**src/rtl/lsu_mem_ctrl_pkg.sv**
```systemverilog
// Shared types and constants for the load/store controller.
// Holds the FSM state enum, the funct3 codes, the byte-enable masks and the size decode helpers.
package lsu_mem_ctrl_pkg;

  typedef enum logic [1:0] {
    IDLE   = 2'd0,
    ACCESS = 2'd1,
    RESP   = 2'd2
  } lsu_state_e;

  localparam logic [2:0] F3_B  = 3'b000;
  localparam logic [2:0] F3_H  = 3'b001;
  localparam logic [2:0] F3_W  = 3'b010;
  localparam logic [2:0] F3_BU = 3'b100;
  localparam logic [2:0] F3_HU = 3'b101;

  localparam logic [3:0] BE_B = 4'b0001;
  localparam logic [3:0] BE_H = 4'b0011;
  localparam logic [3:0] BE_W = 4'b1111;

  localparam logic [31:0] BAD_VAL = 32'hBADB_AD00;

  // A return value of zero marks a funct3 code that is illegal for this direction.
  function automatic logic [3:0] f3_to_be(input logic we, input logic [2:0] f3);
    case (f3)
      F3_B:    f3_to_be = BE_B;
      F3_H:    f3_to_be = BE_H;
      F3_W:    f3_to_be = BE_W;
      F3_BU:   f3_to_be = we ? 4'b0000 : BE_B;
      F3_HU:   f3_to_be = we ? 4'b0000 : BE_H;
      default: f3_to_be = 4'b0000;
    endcase
  endfunction

  function automatic logic [2:0] be_nbytes(input logic [3:0] be);
    case (be)
      BE_B:    be_nbytes = 3'd1;
      BE_H:    be_nbytes = 3'd2;
      BE_W:    be_nbytes = 3'd4;
      default: be_nbytes = 3'd0;
    endcase
  endfunction

endpackage

```
**src/rtl/lsu_mem_ctrl_if.sv**
```systemverilog
// Request, response and memory-side signals of the load/store controller.
// The slave modport is the controller's view; master is the surrounding pipeline and memory.
interface lsu_mem_ctrl_if;
  logic        req_valid;
  logic        req_ready;
  logic        req_we;
  logic [2:0]  req_funct3;
  logic [31:0] req_addr;
  logic [31:0] req_wdata;
  logic        resp_valid;
  logic        resp_ready;
  logic [31:0] resp_rdata;
  logic        resp_fault;
  logic [31:0] mem_addr;
  logic [31:0] mem_wdata;
  logic [31:0] mem_rdata_raw;
  logic        mem_read_req;
  logic        mem_write_req;
  logic [3:0]  mem_byte_en;

  modport slave (
    input  req_valid, req_we, req_funct3, req_addr, req_wdata, resp_ready, mem_rdata_raw,
    output req_ready, resp_valid, resp_rdata, resp_fault,
           mem_addr, mem_wdata, mem_read_req, mem_write_req, mem_byte_en
  );

  modport master (
    output req_valid, req_we, req_funct3, req_addr, req_wdata, resp_ready, mem_rdata_raw,
    input  req_ready, resp_valid, resp_rdata, resp_fault,
           mem_addr, mem_wdata, mem_read_req, mem_write_req, mem_byte_en
  );
endinterface

```
**src/rtl/lsu_mem_ctrl_load_ext.sv**
```systemverilog
// Sign/zero extension of raw memory read data according to the load funct3.
// Bytes above the access size are ignored.
module lsu_load_ext
  import lsu_mem_ctrl_pkg::*;
(
  input  logic [2:0]  i_funct3,
  input  logic [31:0] i_raw,
  output logic [31:0] o_data
);

  always_comb begin
    o_data = '0;
    case (i_funct3)
      F3_B:    o_data = {{24{i_raw[7]}}, i_raw[7:0]};
      F3_H:    o_data = {{16{i_raw[15]}}, i_raw[15:0]};
      F3_W:    o_data = i_raw;
      F3_BU:   o_data = {24'd0, i_raw[7:0]};
      F3_HU:   o_data = {16'd0, i_raw[15:0]};
      default: o_data = '0;
    endcase
  end

endmodule

```
**src/rtl/lsu_mem_ctrl.sv**
```systemverilog
// Single-outstanding load/store controller in front of a byte-addressed data memory.
// Build option LSU_MISALIGN_TRAP_EN: misaligned halfword/word accesses fault instead of going byte-wise.
//
// state  | meaning
// IDLE   | ready for a request, memory strobes low
// ACCESS | one-cycle memory strobe (suppressed on fault)
// RESP   | result held on the response port until consumed
module lsu_mem_ctrl
  import lsu_mem_ctrl_pkg::*;
#(
  parameter int unsigned MEM_SIZE = 4096
) (
  input  logic          clk,
  input  logic          rst,
  lsu_mem_ctrl_if.slave bus
);

  lsu_state_e  r_state;
  logic        r_we;
  logic        r_fault;
  logic [2:0]  r_funct3;
  logic        r_req_ready;
  logic        r_resp_valid;
  logic        r_resp_fault;
  logic [31:0] r_resp_rdata;
  logic [31:0] r_mem_addr;
  logic [31:0] r_mem_wdata;
  logic [3:0]  r_mem_be;
  logic        r_mem_rd;
  logic        r_mem_wr;

  logic [3:0]  w_be;
  logic [32:0] w_end;
  logic        w_misalign;
  logic        w_fault;
  logic [31:0] w_ext;

  assign w_be  = f3_to_be(bus.req_we, bus.req_funct3);
  // 33-bit sum so an address near 2^32 cannot wrap back into range.
  assign w_end = {1'b0, bus.req_addr} + {30'd0, be_nbytes(w_be)};

`ifdef LSU_MISALIGN_TRAP_EN
  assign w_misalign = ((w_be == BE_H) && bus.req_addr[0]) ||
                      ((w_be == BE_W) && (bus.req_addr[1:0] != 2'b00));
`else
  assign w_misalign = 1'b0;
`endif

  assign w_fault = (w_be == 4'b0000) || (w_end > 33'(MEM_SIZE)) || w_misalign;

  lsu_load_ext u_load_ext (
    .i_funct3 (r_funct3),
    .i_raw    (bus.mem_rdata_raw),
    .o_data   (w_ext)
  );

  always_ff @(posedge clk or posedge rst) begin
    if (rst) begin
      r_state      <= IDLE;
      r_we         <= 1'b0;
      r_fault      <= 1'b0;
      r_funct3     <= 3'd0;
      r_req_ready  <= 1'b1;
      r_resp_valid <= 1'b0;
      r_resp_fault <= 1'b0;
      r_resp_rdata <= '0;
      r_mem_addr   <= '0;
      r_mem_wdata  <= '0;
      r_mem_be     <= '0;
      r_mem_rd     <= 1'b0;
      r_mem_wr     <= 1'b0;
    end else begin
      case (r_state)
        IDLE: begin
          if (bus.req_valid && r_req_ready) begin
            r_we        <= bus.req_we;
            r_funct3    <= bus.req_funct3;
            r_fault     <= w_fault;
            r_mem_addr  <= bus.req_addr;
            r_mem_wdata <= bus.req_wdata;
            r_mem_be    <= w_fault ? 4'b0000 : w_be;
            r_mem_rd    <= !bus.req_we && !w_fault;
            r_mem_wr    <= bus.req_we && !w_fault;
            r_req_ready <= 1'b0;
            r_state     <= ACCESS;
          end
        end
        ACCESS: begin
          r_mem_rd     <= 1'b0;
          r_mem_wr     <= 1'b0;
          r_mem_be     <= 4'b0000;
          r_resp_valid <= 1'b1;
          r_resp_fault <= r_fault;
          r_resp_rdata <= r_fault ? BAD_VAL : (r_we ? 32'd0 : w_ext);
          r_state      <= RESP;
        end
        RESP: begin
          if (bus.resp_ready) begin
            r_resp_valid <= 1'b0;
            r_req_ready  <= 1'b1;
            r_state      <= IDLE;
          end
        end
        default: r_state <= IDLE;
      endcase
    end
  end

  assign bus.req_ready     = r_req_ready;
  assign bus.resp_valid    = r_resp_valid;
  assign bus.resp_fault    = r_resp_fault;
  assign bus.resp_rdata    = r_resp_rdata;
  assign bus.mem_addr      = r_mem_addr;
  assign bus.mem_wdata     = r_mem_wdata;
  assign bus.mem_byte_en   = r_mem_be;
  assign bus.mem_read_req  = r_mem_rd;
  assign bus.mem_write_req = r_mem_wr;

endmodule

```
**src/flat_wrapper.sv**
```systemverilog
// flat-port wrapper written by rule: the top's interface ports become plain ports
module lsu_mem_ctrl_flat import lsu_mem_ctrl_pkg::*;
#(
  parameter int unsigned MEM_SIZE = 4096
)
  (clk, rst, bus_req_valid, bus_req_we, bus_req_funct3, bus_req_addr, bus_req_wdata, bus_resp_ready, bus_mem_rdata_raw, bus_req_ready, bus_resp_valid, bus_resp_rdata, bus_resp_fault, bus_mem_addr, bus_mem_wdata, bus_mem_read_req, bus_mem_write_req, bus_mem_byte_en);
  lsu_mem_ctrl_if bus_i ();
  input  logic clk;
  input  logic rst;
  input wire logic [$bits(bus_i.req_valid)-1:0] bus_req_valid;
  input wire logic [$bits(bus_i.req_we)-1:0] bus_req_we;
  input wire logic [$bits(bus_i.req_funct3)-1:0] bus_req_funct3;
  input wire logic [$bits(bus_i.req_addr)-1:0] bus_req_addr;
  input wire logic [$bits(bus_i.req_wdata)-1:0] bus_req_wdata;
  input wire logic [$bits(bus_i.resp_ready)-1:0] bus_resp_ready;
  input wire logic [$bits(bus_i.mem_rdata_raw)-1:0] bus_mem_rdata_raw;
  output wire logic [$bits(bus_i.req_ready)-1:0] bus_req_ready;
  output wire logic [$bits(bus_i.resp_valid)-1:0] bus_resp_valid;
  output wire logic [$bits(bus_i.resp_rdata)-1:0] bus_resp_rdata;
  output wire logic [$bits(bus_i.resp_fault)-1:0] bus_resp_fault;
  output wire logic [$bits(bus_i.mem_addr)-1:0] bus_mem_addr;
  output wire logic [$bits(bus_i.mem_wdata)-1:0] bus_mem_wdata;
  output wire logic [$bits(bus_i.mem_read_req)-1:0] bus_mem_read_req;
  output wire logic [$bits(bus_i.mem_write_req)-1:0] bus_mem_write_req;
  output wire logic [$bits(bus_i.mem_byte_en)-1:0] bus_mem_byte_en;
  assign bus_i.req_valid = bus_req_valid;
  assign bus_i.req_we = bus_req_we;
  assign bus_i.req_funct3 = bus_req_funct3;
  assign bus_i.req_addr = bus_req_addr;
  assign bus_i.req_wdata = bus_req_wdata;
  assign bus_i.resp_ready = bus_resp_ready;
  assign bus_i.mem_rdata_raw = bus_mem_rdata_raw;
  assign bus_req_ready = bus_i.req_ready;
  assign bus_resp_valid = bus_i.resp_valid;
  assign bus_resp_rdata = bus_i.resp_rdata;
  assign bus_resp_fault = bus_i.resp_fault;
  assign bus_mem_addr = bus_i.mem_addr;
  assign bus_mem_wdata = bus_i.mem_wdata;
  assign bus_mem_read_req = bus_i.mem_read_req;
  assign bus_mem_write_req = bus_i.mem_write_req;
  assign bus_mem_byte_en = bus_i.mem_byte_en;
  lsu_mem_ctrl #(.MEM_SIZE(MEM_SIZE)) u_core (.clk(clk), .rst(rst), .bus(bus_i));
endmodule
```
**config.mk**
```make
export PLATFORM = ihp-sg13g2
export DESIGN_NAME = lsu_mem_ctrl_flat
export DESIGN_NICKNAME = d
export VERILOG_FILES = /design/src/rtl/lsu_mem_ctrl_pkg.sv /design/src/rtl/lsu_mem_ctrl_if.sv /design/src/rtl/lsu_mem_ctrl_load_ext.sv /design/src/rtl/lsu_mem_ctrl.sv /design/src/flat_wrapper.sv
export SDC_FILE = /design/constraint.sdc
export NUM_CORES = 1
export LEC_CHECK = 0
export ABC_AREA = 1
export BUFFER_PORTS_ARGS = -buffer_cell sg13g2_buf_2
export CAP_MARGIN = 10
export CORE_UTILIZATION = 50
export CTS_CLUSTER_DIAMETER = 80
export CTS_CLUSTER_SIZE = 6
export DETAILED_ROUTE_END_ITERATION = 10
export PLACE_DENSITY = 0.93
export SLEW_MARGIN = 20
export SYNTH_ARGS = -nofsm -noshare
export SYNTH_HDL_FRONTEND = slang
export SYNTH_SLANG_ARGS = --single-unit
```
**constraint.sdc**
```tcl
create_clock -name clk -period 5.8 [get_ports clk]
set_clock_uncertainty 0.15 [all_clocks]
set_input_delay 0.29 -clock clk [delete_from_list [all_inputs] [get_ports clk]]
set_output_delay 0.29 -clock clk [all_outputs]
set_load 0.01 [all_outputs]
```
**ihp-sg13g2_excerpts/config.mk**
```make
# Some lines of ihp-sg13g2/config.mk
# The design's config.mk overrides what is set with ?=.
export DONT_USE_CELLS += \
sg13g2_lgcp_1 \
sg13g2_sighold \
sg13g2_slgcp_1 \
sg13g2_dfrbp_2
export CORE_MARGIN ?= 17.5
export PLACE_DENSITY ?= 0.65
export MIN_ROUTING_LAYER    ?= Metal2
export MAX_ROUTING_LAYER    ?= Metal5
```
**ihp-sg13g2_excerpts/tech.lef**
```lef
# Some lines of ihp-sg13g2/lef/sg13g2_tech.lef
LAYER Metal2
  TYPE ROUTING ;
  DIRECTION VERTICAL ;
  PITCH 0.48 ;
  WIDTH 0.20 ;
END Metal2
LAYER Metal3
  TYPE ROUTING ;
  DIRECTION HORIZONTAL ;
  PITCH 0.42 ;
  WIDTH 0.20 ;
END Metal3
LAYER Metal4
  TYPE ROUTING ;
  DIRECTION VERTICAL ;
  PITCH 0.48 ;
  WIDTH 0.20 ;
END Metal4
LAYER Metal5
  TYPE ROUTING ;
  DIRECTION HORIZONTAL ;
  PITCH 0.42 ;
  WIDTH 0.20 ;
END Metal5
# Some lines of ihp-sg13g2/lef/sg13g2_stdcell.lef
SITE CoreSite
  CLASS CORE ;
  SIZE 0.48 BY 3.78 ;
END CoreSite
```
**ihp-sg13g2_excerpts/setRC.tcl**
```tcl
# Some lines of ihp-sg13g2/setRC.tcl
# Resistance in kohm and capacitance in pF, per um of wire. Final timing uses extracted values instead.
set_layer_rc -layer Metal2 -resistance 2.53519E-03 -capacitance 1.69121E-04
set_layer_rc -layer Metal3 -resistance 1.54329E-03 -capacitance 1.82832E-04
set_layer_rc -layer Metal4 -resistance 6.31424E-04 -capacitance 1.66454E-04
set_layer_rc -layer Metal5 -resistance 6.84051E-04 -capacitance 8.57431E-05
set_wire_rc -signal -resistance 2.07259E-03 -capacitance 1.73072E-04
set_wire_rc -clock -resistance 2.48603E-03 -capacitance 1.44812E-04
```
**ihp-sg13g2_excerpts/cells.lib**
```liberty
/* An excerpt, not the whole library; the values are those that the flow read. Cells: for some kinds
   of gate, the type with the most instances after synthesis (run 1). It also covers part of the
   worst setup path after layout (run 1). Delay tables are given for some arcs of that path, cut to
   the rows and columns near its slews and loads. Other cells, attributes and tables are omitted. */
/* ihp-sg13g2/lib/sg13g2_stdcell_typ_1p20V_25C.lib */
library (sg13g2_stdcell_typ_1p20V_25C) {
  delay_model : table_lookup;
  capacitive_load_unit (1,pf);
  leakage_power_unit : "1pW";
  time_unit : "1ns";
  voltage_unit : "1V";
  input_threshold_pct_fall : 50;
  input_threshold_pct_rise : 50;
  nom_temperature : 25;
  nom_voltage : 1.2;
  output_threshold_pct_fall : 50;
  output_threshold_pct_rise : 50;
  slew_lower_threshold_pct_fall : 20;
  slew_lower_threshold_pct_rise : 20;
  slew_upper_threshold_pct_fall : 80;
  slew_upper_threshold_pct_rise : 80;
  operating_conditions (sg13g2_stdcell_typ_1p20V_25C) {
    process : 1;
    temperature : 25;
    voltage : 1.2;
  }
  lu_table_template (TIMING_DELAY_7x7ds1) {
    variable_1 : input_net_transition;
    variable_2 : total_output_net_capacitance;
  }
  cell (sg13g2_buf_2) {
    area : 9.072;
    pin (X) {
      direction : "output";
      function : "A";
      max_capacitance : 0.6;
      timing () {
        related_pin : "A";
        timing_sense : positive_unate;
        timing_type : combinational;
        cell_rise (TIMING_DELAY_7x7ds1) {
          index_1 ("0.0186, 0.0966");
          index_2 ("0.001, 0.0468");
          values ( \
            "0.0560683, 0.126202", \
            "0.0935084, 0.164723" \
          );
        }
      }
    }
    pin (A) {
      direction : "input";
      capacitance : 0.00261926;
    }
  }
  cell (sg13g2_dfrbpq_1) {
    area : 48.9888;
    cell_leakage_power : 510.516;
    pin (Q) {
      direction : "output";
      function : "IQ";
      max_capacitance : 0.3;
    }
    pin (CLK) {
      direction : "input";
      capacitance : 0.00276968;
    }
    pin (D) {
      direction : "input";
      capacitance : 0.00141962;
    }
    pin (RESET_B) {
      direction : "input";
      capacitance : 0.00508666;
    }
    ff (IQ,IQN) {
      clear : "RESET_B'";
      clocked_on : "CLK";
      next_state : "D";
    }
  }
  cell (sg13g2_dlygate4sd3_1) {
    area : 16.3296;
    pin (X) {
      direction : "output";
      function : "A";
      max_capacitance : 0.3;
      timing () {
        related_pin : "A";
        timing_sense : positive_unate;
        timing_type : combinational;
        cell_rise (TIMING_DELAY_7x7ds1) {
          index_1 ("0.0186, 0.0966");
          index_2 ("0.001, 0.0234, 0.039");
          values ( \
            "0.345051, 0.422955, 0.467798", \
            "0.385669, 0.463611, 0.508373" \
          );
        }
      }
    }
    pin (A) {
      direction : "input";
      capacitance : 0.00150175;
    }
  }
  cell (sg13g2_inv_1) {
    area : 5.4432;
    cell_leakage_power : 63.0032;
    pin (Y) {
      direction : "output";
      function : "!(A)";
      max_capacitance : 0.3;
    }
    pin (A) {
      direction : "input";
      capacitance : 0.00286745;
    }
  }
  cell (sg13g2_nand2_1) {
    area : 7.2576;
    cell_leakage_power : 81.2456;
    pin (Y) {
      direction : "output";
      function : "!(A*B)";
      max_capacitance : 0.3;
      timing () {
        related_pin : "B";
        timing_sense : negative_unate;
        timing_type : combinational;
        cell_fall (TIMING_DELAY_7x7ds1) {
          index_1 ("0.0186, 0.0966");
          index_2 ("0.001, 0.0234");
          values ( \
            "0.0350609, 0.128175", \
            "0.0596944, 0.16506" \
          );
        }
      }
    }
    pin (A) {
      direction : "input";
      capacitance : 0.00288593;
    }
    pin (B) {
      direction : "input";
      capacitance : 0.00297812;
    }
  }
  cell (sg13g2_nand2_2) {
    area : 10.8864;
    pin (Y) {
      direction : "output";
      function : "!(A*B)";
      max_capacitance : 0.6;
      timing () {
        related_pin : "A";
        timing_sense : negative_unate;
        timing_type : combinational;
        cell_fall (TIMING_DELAY_7x7ds1) {
          index_1 ("0.0186, 0.0966");
          index_2 ("0.001, 0.0468");
          values ( \
            "0.027759, 0.128487", \
            "0.0486642, 0.169885" \
          );
        }
      }
    }
    pin (A) {
      direction : "input";
      capacitance : 0.00559162;
    }
    pin (B) {
      direction : "input";
      capacitance : 0.00571313;
    }
  }
  cell (sg13g2_nor2b_2) {
    area : 12.7008;
    pin (Y) {
      direction : "output";
      function : "!(A+!B_N)";
      max_capacitance : 0.6;
      timing () {
        related_pin : "B_N";
        timing_sense : positive_unate;
        timing_type : combinational;
        cell_rise (TIMING_DELAY_7x7ds1) {
          index_1 ("0.0186, 0.0966");
          index_2 ("0.001, 0.0468");
          values ( \
            "0.0785573, 0.213982", \
            "0.116584, 0.252127" \
          );
        }
      }
    }
    pin (A) {
      direction : "input";
      capacitance : 0.00567165;
    }
    pin (B_N) {
      direction : "input";
      capacitance : 0.00268047;
    }
  }
}
```
Cells and area after synthesis (run 1), for the excerpt's cell types.
Instances and area: dfrbpq_1 (count 111, total area 5437.8 µm²); nand2_1 (count 83, total area 602.4 µm²); inv_1 (count 78, total area 424.6 µm²); nand2_2 (count 4, total area 43.5 µm²); nor2b_2 (count 3, total area 38.1 µm²); buf_2 (count 1, total area 9.1 µm²); types not in the excerpt (19) (count 248, total area 2644.8 µm²); total (count 528, total area 9200.2 µm²).

Slew, load and delay along the final worst setup path (run 1). With extracted wires. A load is pins plus wire; the timer also models wire resistance, so a delay can differ from the table's value at that load.

Kind: input-to-reg. Arrival at the input port: 0.2900 ns.

Arc by arc: dlygate4sd3_1 (timing arc A to X, transitions rise to rise, wire delay to the input 0.0001 ns, input transition 0.0002 ns, load 0.0075 pF, cell delay 0.3581 ns, arrival at the output 0.6482 ns); buf_2 (timing arc A to X, transitions rise to rise, wire delay to the input 0.0001 ns, input transition 0.0504 ns, load 0.0078 pF, cell delay 0.0818 ns, arrival at the output 0.7301 ns); nand2_1 (timing arc B to Y, transitions rise to fall, wire delay to the input 0.0001 ns, input transition 0.0286 ns, load 0.0035 pF, cell delay 0.0489 ns, arrival at the output 0.7790 ns); nor2_1 (timing arc B to Y, transitions fall to rise, wire delay to the input 0.0000 ns, input transition 0.0334 ns, load 0.0037 pF, cell delay 0.0562 ns, arrival at the output 0.8353 ns); nand2b_1 (timing arc B to Y, transitions rise to fall, wire delay to the input 0.0000 ns, input transition 0.0506 ns, load 0.0107 pF, cell delay 0.0904 ns, arrival at the output 0.9257 ns); nor2_2 (timing arc B to Y, transitions fall to rise, wire delay to the input 0.0001 ns, input transition 0.0752 ns, load 0.0137 pF, cell delay 0.0902 ns, arrival at the output 1.0160 ns); nor2b_2 (timing arc B_N to Y, transitions rise to rise, wire delay to the input 0.0001 ns, input transition 0.0795 ns, load 0.0133 pF, cell delay 0.1446 ns, arrival at the output 1.1608 ns); nand2_2 (timing arc A to Y, transitions rise to fall, wire delay to the input 0.0001 ns, input transition 0.0787 ns, load 0.0156 pF, cell delay 0.0810 ns, arrival at the output 1.2419 ns); nor2_2 (timing arc B to Y, transitions fall to rise, wire delay to the input 0.0002 ns, input transition 0.0651 ns, load 0.0140 pF, cell delay 0.0876 ns, arrival at the output 1.3297 ns); nand2b_1 (timing arc B to Y, transitions rise to fall, wire delay to the input 0.0001 ns, input transition 0.0793 ns, load 0.0036 pF, cell delay 0.0678 ns, arrival at the output 1.3976 ns); nand2_1 (timing arc A to Y, transitions fall to rise, wire delay to the input 0.0000 ns, input transition 0.0404 ns, load 0.0047 pF, cell delay 0.0401 ns, arrival at the output 1.4378 ns); nor2b_2 (timing arc B_N to Y, transitions rise to rise, wire delay to the input 0.0000 ns, input transition 0.0420 ns, load 0.0046 pF, cell delay 0.1006 ns, arrival at the output 1.5384 ns); nand2_1 (timing arc A to Y, transitions rise to fall, wire delay to the input 0.0000 ns, input transition 0.0426 ns, load 0.0071 pF, cell delay 0.0642 ns, arrival at the output 1.6025 ns); nor2_2 (timing arc B to Y, transitions fall to rise, wire delay to the input 0.0001 ns, input transition 0.0572 ns, load 0.0282 pF, cell delay 0.1300 ns, arrival at the output 1.7326 ns); nand3_1 (timing arc A to Y, transitions rise to fall, wire delay to the input 0.0009 ns, input transition 0.1324 ns, load 0.0043 pF, cell delay 0.0996 ns, arrival at the output 1.8331 ns); nand2_1 (timing arc A to Y, transitions fall to rise, wire delay to the input 0.0000 ns, input transition 0.0765 ns, load 0.0019 pF, cell delay 0.0417 ns, arrival at the output 1.8748 ns).

Arrival: 1.8748 ns. Required time: 5.8655 ns. Setup slack: 3.9907 ns.

==> impl_metrics.json, run 1 <==
{
  "status": "finished with violations",
  "violations": "fanout limit",
  "chipWidth_um": 171,
  "comb_power_share_pct": 26.1,
  "wl_metal2_mm": 12.0,
  "clockBufferDepth": 2,
  "critPathKind": "in -> reg",
  "fin_crit_ns": 1.81,
  "crit_fanout": 6,
  "rsz0062_at_grt": "false",
  "hold_depth": 3,
  "critPathMaxStageDelay_ns": 0.36,
  "diodes": 0,
  "vias": 4686,
  "grt_pass1_wl_mm": 32.1,
  "clkLatencyLatePin_ns": 0.33,
  "hpwl_mm": 17.4,
  "syn_nets": 632,
  "grt_max_degree": 17,
  "root_buffer": "buf_4",
  "dieArea_um2": 29100,
  "drv_cap": 0,
  "syn_area_um2": 9200,
  "ys.flop_type": "dfrbpq_1",
  "cts_setup_buffers": 0,
  "worstReg2RegStart": "u_core.r_state[1]",
  "wire_per_inst_um": 27.0,
  "hold_violations": 0,
  "drt-total-wl_mm": 22.5,
  "groute.usage.overall_pct": 9.86,
  "cts_sinks": 111,
  "tightest_slew_ns": 0.464,
  "slowest_stage": "dlygate4sd3_1",
  "cts.clk_slew.worst_paths_ns": 0.04,
  "hp-start": "bus_req_addr[8]",
  "end_kind": "flop",
  "r2r_cells": 7,
  "leakage_uw": 0.436,
  "drtAntennaViolNets": 0,
  "pwr-share-clk_pct": 15.3,
  "die_height_um": 171,
  "synth_cell_type_count": 25,
  "h-tree-depth": 4,
  "r2r-end": "u_core.bus.mem_wdata[3]",
  "vias_per_cell": 5.62,
  "path_common_cell": "nand2_1",
  "wl_metal4_um": 767,
  "syn_area_per_cell_um2": 17.4,
  "arrival_ns": 1.87,
  "min_to": "u_core.bus.mem_addr[8]",
  "crit_path_start_kind": "primary input",
  "initial_utilization_pct": 51.4,
  "peakVddDrop_mv": 1.97,
  "seq_power_share_pct": 58.7,
  "required_ns": 5.87,
  "ys_warn_count": 1,
  "core-area_um2": 17900,
  "cts_buffers": 17,
  "post-route-drc-count": 0,
  "ys_seq_area_share_pct": 59.1,
  "final_common_cell": "buf_2",
  "cts_tree": "done",
  "drv_fanout": 1,
  "post-route-util_pct": 70.3,
  "drive_above_1_share_pct": 29.4,
  "switching_share_pct": 24.1,
  "gp_congestion": 0.593,
  "route.metal3.wl_mm": 9.82,
  "switchingPower_uw": 594,
  "io_pins": 209,
  "r2r_slack_ns": 4.09,
  "period_share_pct": 31.2,
  "mostFrequentLayoutCells": "208 x buf_2, 111 x dfrbpq_1, 83 x nand2_1, 79 x inv_1, 68 x o21ai_1",
  "power_density_nw_per_um2": 196,
  "fillerInstances": 792,
  "slew_headroom_pct": 81.5,
  "syn_to_final_growth_pct": 36.7,
  "hp-class": "in -> reg",
  "intPower_uw": 1870,
  "fmax_mhz": 553,
  "final_nets": 939,
  "grt_pass1_vias": 4716,
  "cp_cell_sequence": "dlygate4sd3_1 -> buf_2 -> nand2_1 -> nor2_1 -> nand2b_1 -> nor2_2 -> nor2b_2 -> nand2_2 -> nor2_2 -> nand2b_1 -> nand2_1 -> nor2b_2 -> nand2_1 -> nor2_2 -> nand3_1 -> nand2_1",
  "synth_seq_cells": 111,
  "finalSetupViolations": 0,
  "port_buffers": 208,
  "drtIter0Drc": 261,
  "row_count": 35,
  "taps": 0,
  "final_max_slew_viol_count": 0,
  "antenna_found_initial": 0,
  "dr.pass1.iters": 4,
  "setup_tns_ns": 0,
  "overflow": 0,
  "synthCells": 528
}
-- power by group through the flow --
stage / Clock (uW) / Sequential, uW / Combinational, uW
floorplan: 0 / 1480 / 284
detailed placement: 0 / 1450 / 614
finish: 377 / 1450 / 643
global route: 410 / 1460 / 692
global placement: 0 / 1450 / 593
CTS: 385 / 1440 / 630
-- worst max path at each step --
stage | start | endpoint | slack [ns]
floorplan | rst | u_core.bus.mem_addr[0] | 3.25
global placement | bus_req_valid | u_core.bus.mem_wdata[6] | 3.99
detailed placement | rst | u_core.bus.resp_rdata[3] | 3.93
CTS | bus_req_addr[6] | u_core.bus.mem_write_req | 4.03
global route | bus_req_addr[20] | u_core.bus.mem_read_req | 3.88
finish | bus_req_addr[6] | u_core.bus.mem_write_req | 3.99
-- metrics by stage --
stage	instances	worst slack [ns]	total power (uW)	hold WS, ns	area (um^2)
after floorplan	528	3.25	1760	0.129	9200
after global placement	759	3.99	2040	0.127	11300
after detailed placement	759	3.93	2060	0.131	11300
after CTS	819	4.03	2460	0.000108	12300
after global routing	834	3.88	2570	0.00311	12600
final	834	3.99	2470	0.0205	12600
-- logic make-up after synthesis --
| group | synth area share (%) |
|---|---|
| DFF | 59.1 |
| xor gates and xnor gates | 0.316 |
| AOI/OAI and AO/OA | 10.9 |
| and+or+nand+nor | 15.4 |
| buffers and inverters | 6.72 |
| muxes | 7.49 |
-- metal layers --
metal / GRT usage (%) / share of wire, % / up-vias
Metal5: 0 / 0 / -
Metal4: 0.344 / 3.4 / 0
Metal1: - / - / 2435
Metal3: 15.5 / 44 / 135
Metal2: 24.6 / 53 / 2116
-- flip-flops by register name, indices dropped and copies added (netlist names), 2 cells and up --
register and cells:
u_core.bus.mem_addr 32, u_core.bus.mem_wdata 32, u_core.bus.resp_rdata 32, u_core.bus.mem_byte_en 3, u_core.r_funct3 3, u_core.r_state 2
-- cells in the mapped netlist, drive strengths merged, types with 4 or more instances --
cell type | count | area, um^2
a21oi | 15 | 142
dfrbpq | 111 | 5440
a22oi | 17 | 184
a21o | 5 | 63.5
buf | 23 | 169
nor4 | 4 | 43.5
nand3 | 23 | 209
nand2 | 87 | 646
mux2 | 38 | 689
nor2b | 21 | 201
nor3 | 8 | 94.3
o21ai | 68 | 617
nand4 | 5 | 54.4
inv | 81 | 450
nor2 | 18 | 152
-- what timing repair did --
action / 4_1_cts / 5_1_grt
hold endpoints to repair: 42 / 15
resized for setup: 0 / 0
hold buffers: 42 / 15
-- critical path, delay by kind of cell --
kind,cells,cell delay [ns]
buf+inv,2,0.44
simple gates,14,1.14
-- area by class of cell --
type | count | area (um^2) | share of cell area (%)
clock inverter | 1 | 5.44 | 0.0433
clock buffer | 17 | 392 | 3.12
timing repair buffer | 311 | 3150 | 25.1
sequential | 111 | 5440 | 43.2
inverter | 81 | 450 | 3.58
multi-input combinational | 313 | 3140 | 25.0
Note: power is estimated with default switching activity, not from simulation.
==> run 2, diff against run 1 <==
==> constraint.sdc (replaced) <==
create_clock -name clk -period 1.78 [get_ports clk]
set_clock_uncertainty 0.15 [all_clocks]
set_input_delay 0.089 -clock clk [delete_from_list [all_inputs] [get_ports clk]]
set_output_delay 0.089 -clock clk [all_outputs]
set_load 0.01 [all_outputs]
==> impl_metrics.json, run 2 (synthesis gave the netlist of run 1 again) <==
{
  "antenna_found_initial": 0,
  "fin_area_um2": 13400,
  "fmax_mhz": 597,
  "vias_per_cell": 5.86,
  "critPathMaxStageDelay_ns": 0.36,
  "cp_cell_sequence": "dlygate4sd3_1 -> buf_2 -> nand2_2 -> nor3_1 -> nand4_1 -> nor2_2 -> buf_2 -> nand4_1 -> nand2_1 -> nor2b_2 -> nand3_1 -> nand2_1",
  "hpwl_mm": 17.5,
  "tightest_slew_ns": 0.431,
  "critPathTopFamily": "simple AND/OR/NAND/NOR gates",
  "route.metal3.wl_mm": 10.6,
  "peakVddDrop_mv": 9.20,
  "post_dp_cell_area_um2": 11300,
  "grt_max_degree": 17,
  "drv_fanout": 1,
  "crit_buf_inv": 3,
  "leakage_uw": 0.413,
  "drt-total-wl_mm": 26.6,
  "slew_headroom_pct": 82.8,
  "multiInputGateArea_um2": 3140,
  "drtIter0Drc": 378,
  "final_nets": 993,
  "h-tree-depth": 4,
  "crit_path_start_kind": "primary input",
  "period_share_pct": 94.1,
  "hold_violations": 0,
  "critPathKind": "in -> reg",
  "wl_metal4_mm": 1.79,
  "clockBufferDepth": 2,
  "vias": 5202,
  "violations": "fanout limit",
  "mostFrequentLayoutCells": "211 x buf_2, 111 x dfrbpq_1, 102 x dlygate4sd3_1, 83 x nand2_1, 78 x inv_1",
  "status": "finished with violations",
  "root_buffer": "buf_4",
  "arrival_ns": 1.74,
  "dieArea_um2": 29100,
  "final_max_slew_viol_count": 0,
  "drtAntennaViolNets": 0,
  "io_pins": 209,
  "comb_power_share_pct": 26.8,
  "pwr-share-clk_pct": 15.4,
  "groute.usage.overall_pct": 12.1,
  "grt_pass1_wl_mm": 38.9,
  "slowest_stage": "dlygate4sd3_1",
  "post-route-drc-count": 0,
  "switchingPower_uw": 2000,
  "wl_metal2_mm": 14.2,
  "required_ns": 1.84,
  "switching_share_pct": 24.5,
  "gp_congestion": 0.594,
  "cts_tree": "done",
  "final_common_cell": "buf_2",
  "initial_utilization_pct": 51.4,
  "rsz0062_at_grt": "false",
  "setup_tns_ns": 0,
  "regArea_um2": 5440,
  "wire_per_inst_um": 29.9,
  "die_height_um": 171,
  "grt_pass1_vias": 5249,
  "cts_sinks": 111,
  "core-area_um2": 17900,
  "clkLatencyLatePin_ns": 0.34,
  "fillerInstances": 692,
  "fin_crit_ns": 1.68,
  "overflow": 0,
  "drive_above_1_share_pct": 28.2,
  "end_kind": "flop",
  "chipWidth_um": 171,
  "row_count": 35,
  "drv_cap": 0,
  "hp-class": "in -> reg",
  "taps": 0,
  "dr.pass1.iters": 5,
  "port_buffers": 208,
  "diodes": 0,
  "cts_buffers": 17,
  "finalSetupViolations": 0,
  "intPower_uw": 6160,
  "syn_to_final_growth_pct": 45.7,
  "crit_fanout": 6,
  "seq_power_share_pct": 57.7,
  "cts.clk_slew.worst_paths_ns": 0.04,
  "power_density_nw_per_um2": 609
}
[run 2: metrics by stage]
step                setup slack (ns)  std cells  utilization, %  power [uW]  hold slack [ns]
finish                         0.105        888            74.9        8160           0.0357
detailed placement             0.215        766            63.2        6720            0.115
floorplan                      0.361        528               -        5740           0.0402
CTS                            0.187        886            74.8        8110           0.0384
global placement               0.276        766            63.2        6640            0.110
global route                 0.00621        888            74.9        8500           0.0660
[run 2: cell type report]
type	instances	area share [%]
flip-flops and latches	111	40.6
repair buffers	365	29.6
multi-input cells	313	23.5
inverters	81	3.37
clock buffers	17	2.92
clock inverters	1	0.0406
[run 2: power by group through the flow]
| stage | registers (uW) | clock network (uW) | logic [uW] |
|---|---|---|---|
| floorplan | 4810 | 0 | 924 |
| global placement | 4710 | 0 | 1930 |
| detailed placement | 4730 | 0 | 1990 |
| CTS | 4700 | 1280 | 2130 |
| global route | 4770 | 1370 | 2360 |
| finish | 4710 | 1260 | 2190 |
[run 2: tightest hold or removal path, delay by kind of cell]
kind | cells | cell delay [ns]
AND/OR/NAND/NOR | 2 | 0.16
buffers and inverters | 2 | 0.18
AO/OA/AOI/OAI | 1 | 0.05
[run 2: per-layer routing]
metal	track usage, %	up-vias	share of wire (%)
Metal4	1.72	2	6.7
Metal1	-	2539	-
Metal3	16.9	253	40
Metal5	0	-	0.023
Metal2	31.5	2408	53
[run 2: final timing paths]
| path | from | end | slack (ns) | depth (start not counted) |
|---|---|---|---|---|
| max in group asynchronous | rst | u_core.bus.mem_addr[17] | 0.69 | 6 |
| min in group asynchronous | rst | u_core.bus.mem_wdata[0] | 0.37 | 4 |
| max reg2reg | u_core.r_state[1] | u_core.bus.mem_wdata[13] | 0.28 | 6 |
| min reg2reg | u_core.bus.mem_addr[7] | u_core.bus.mem_addr[7] | 0.14 | 2 |
| min | bus_req_valid | u_core.bus.req_ready | 0.04 | 5 |
| max | bus_req_addr[19] | u_core.bus.mem_byte_en[1] | 0.10 | 12 |
[run 2: what timing repair did]
action,CTS,global route
endpoints found under the hold margin,116,0
gates resized for setup,0,0
setup buffers,0,2
hold buffers,102,0
setup endpoints to repair,0,3
==> run 3, diff against run 2 <==
==> constraint.sdc (replaced) <==
create_clock -name clk -period 1.78 [get_ports clk]
set_clock_uncertainty 0.15 [all_clocks]
set_input_delay 0 -clock clk [delete_from_list [all_inputs] [get_ports clk]]
set_output_delay 0 -clock clk [all_outputs]
set_load 0.01 [all_outputs]
==> impl_metrics.json, run 3 (synthesis gave the netlist of run 1 again) <==
{
  "drv_cap": 0,
  "groute.usage.overall_pct": 12.0,
  "taps": 0,
  "drtIter0Drc": 414,
  "cts_buffers": 17,
  "dieArea_um2": 29100,
  "leakage_uw": 0.408,
  "path_common_cell": "buf_1",
  "status": "finished with violations",
  "diodes": 0,
  "cts_tree": "done",
  "finalSetupViolations": 0,
  "clockBufferDepth": 2,
  "fin_crit_ns": 1.63,
  "dr.pass1.iters": 4,
  "root_buffer": "buf_4",
  "grt_pass1_vias": 5216,
  "h-tree-depth": 4,
  "period_share_pct": 91.8,
  "cp_cell_sequence": "nor2_1 -> nand2_1 -> buf_1 -> buf_1 -> buf_1 -> buf_1 -> nand2_1 -> o21ai_1",
  "fmax_mhz": 612,
  "hp-class": "in -> reg",
  "arrival_ns": 1.68,
  "final_max_slew_viol_count": 0,
  "gp_congestion": 0.569,
  "row_count": 35,
  "antenna_found_initial": 0,
  "post-route-drc-count": 0,
  "port_buffers": 208,
  "holdBufCountCts": 107,
  "drtAntennaViolNets": 0,
  "slowest_stage": "buf_1",
  "wire_per_inst_um": 29.6,
  "cts.clk_slew.worst_paths_ns": 0.04,
  "end_kind": "flop",
  "crit_path_start_kind": "flop",
  "core-area_um2": 17900,
  "initial_utilization_pct": 51.4,
  "switching_share_pct": 24.5,
  "final_common_cell": "buf_2",
  "critPathTopFamily": "buffers and inverters",
  "slew_headroom_pct": 82.0,
  "switchingPower_uw": 2010,
  "drt-total-wl_mm": 26.4,
  "crit_fanout": 8,
  "drv_fanout": 1,
  "r2r_slack_ns": 0.15,
  "drive_above_1_share_pct": 27.9,
  "chipWidth_um": 171,
  "vias_per_cell": 5.85,
  "overflow": 0,
  "tightest_slew_ns": 0.452,
  "die_height_um": 171,
  "hpwl_mm": 17.6,
  "power_density_nw_per_um2": 611,
  "intPower_uw": 6200,
  "grt_pass1_wl_mm": 38.7,
  "io_pins": 209,
  "crit_buf_inv": 4,
  "mostFrequentLayoutCells": "210 x buf_2, 111 x dfrbpq_1, 107 x dlygate4sd3_1, 83 x nand2_1, 78 x inv_1",
  "critPathKind": "reg -> reg",
  "post_cts_resized": 0,
  "rsz0062_at_grt": "false",
  "comb_power_share_pct": 27.3,
  "cts_sinks": 111,
  "seq_power_share_pct": 57.4,
  "grt_max_degree": 17,
  "required_ns": 1.83,
  "violations": "fanout limit",
  "final_nets": 994,
  "whs_ns": 0.0731,
  "fillerInstances": 703,
  "hold_violations": 0,
  "setup_tns_ns": 0,
  "critPathMaxStageDelay_ns": 0.25,
  "syn_to_final_growth_pct": 46.1,
  "pwr-share-clk_pct": 15.3,
  "cts_setup_buffers": 0,
  "vias": 5202,
  "peakVddDrop_mv": 26.4,
  "clkLatencyLatePin_ns": 0.34
}
run 3: changes by cell type in the layout (fill, tap and decap cells not counted):
cell,change
buf_8,-1
dlygate4sd3_1,+5
buf_2,-1
buf_1,-2
run 3: area by class of cell:
cell class / instances / area (um^2) / share of cell area, %
timing repair buffer: 366 / 4010 / 29.8
sequential: 111 / 5440 / 40.5
clock inverter: 1 / 5.44 / 0.0405
clock buffer: 17 / 392 / 2.92
multi-input combinational: 313 / 3140 / 23.4
inverter: 81 / 452 / 3.36
run 3: final timing paths:
check | start | to | cells after the start
worst max-delay path | u_core.r_state[1] | u_core.bus.mem_addr[14] | 8
worst min-delay path | bus_req_wdata[7] | u_core.bus.mem_wdata[7] | 3
worst max register to register | u_core.r_state[1] | u_core.bus.mem_addr[14] | 8
worst min register to register | u_core.bus.mem_addr[28] | u_core.bus.mem_addr[28] | 2
max in group asynchronous | rst | u_core.bus.mem_addr[6] | 5
min in group asynchronous | rst | u_core.bus.resp_rdata[5] | 4
run 3: worst reg2reg max path, stage delays in order (launching register included):
cell      delay (ns)
dfrbpq_1        0.21
nor2_1          0.06
nand2_1         0.07
buf_1           0.19
buf_1           0.25
buf_1           0.23
buf_1           0.21
nand2_1         0.08
o21ai_1         0.06
run 3: per-layer routing:
layer / wire length, um / global-route usage, % / share of wire [%]
Metal2: 14100 / 31.8 / 54
Metal3: 10500 / 16.8 / 40
Metal4: 1730 / 1.23 / 6.6
Metal5: 0 / 0 / 0
run 3: metrics by stage:
step / std cells / utilization, % / total power, uW / worst slack (ns) / cell area [um^2]
2_1_floorplan: 528 / - / 5740 / 0.450 / 9200
3_3_place_gp: 764 / 63.1 / 6640 / 0.365 / 11300
3_5_place_dp: 764 / 63.1 / 6740 / 0.221 / 11300
4_1_cts: 889 / 75.0 / 8160 / 0.209 / 13400
5_1_grt: 889 / 75.0 / 8540 / 0.0350 / 13400
6_report: 889 / 75.0 / 8210 / 0.146 / 13400
run 3: power groups by stage:
stage / sequential, uW / combinational [uW] / clock (uW)
global placement: 4700 / 1940 / 0
floorplan: 4810 / 924 / 0
global route: 4770 / 2420 / 1350
detailed placement: 4720 / 2010 / 0
finish: 4710 / 2240 / 1260
CTS: 4700 / 2190 / 1270
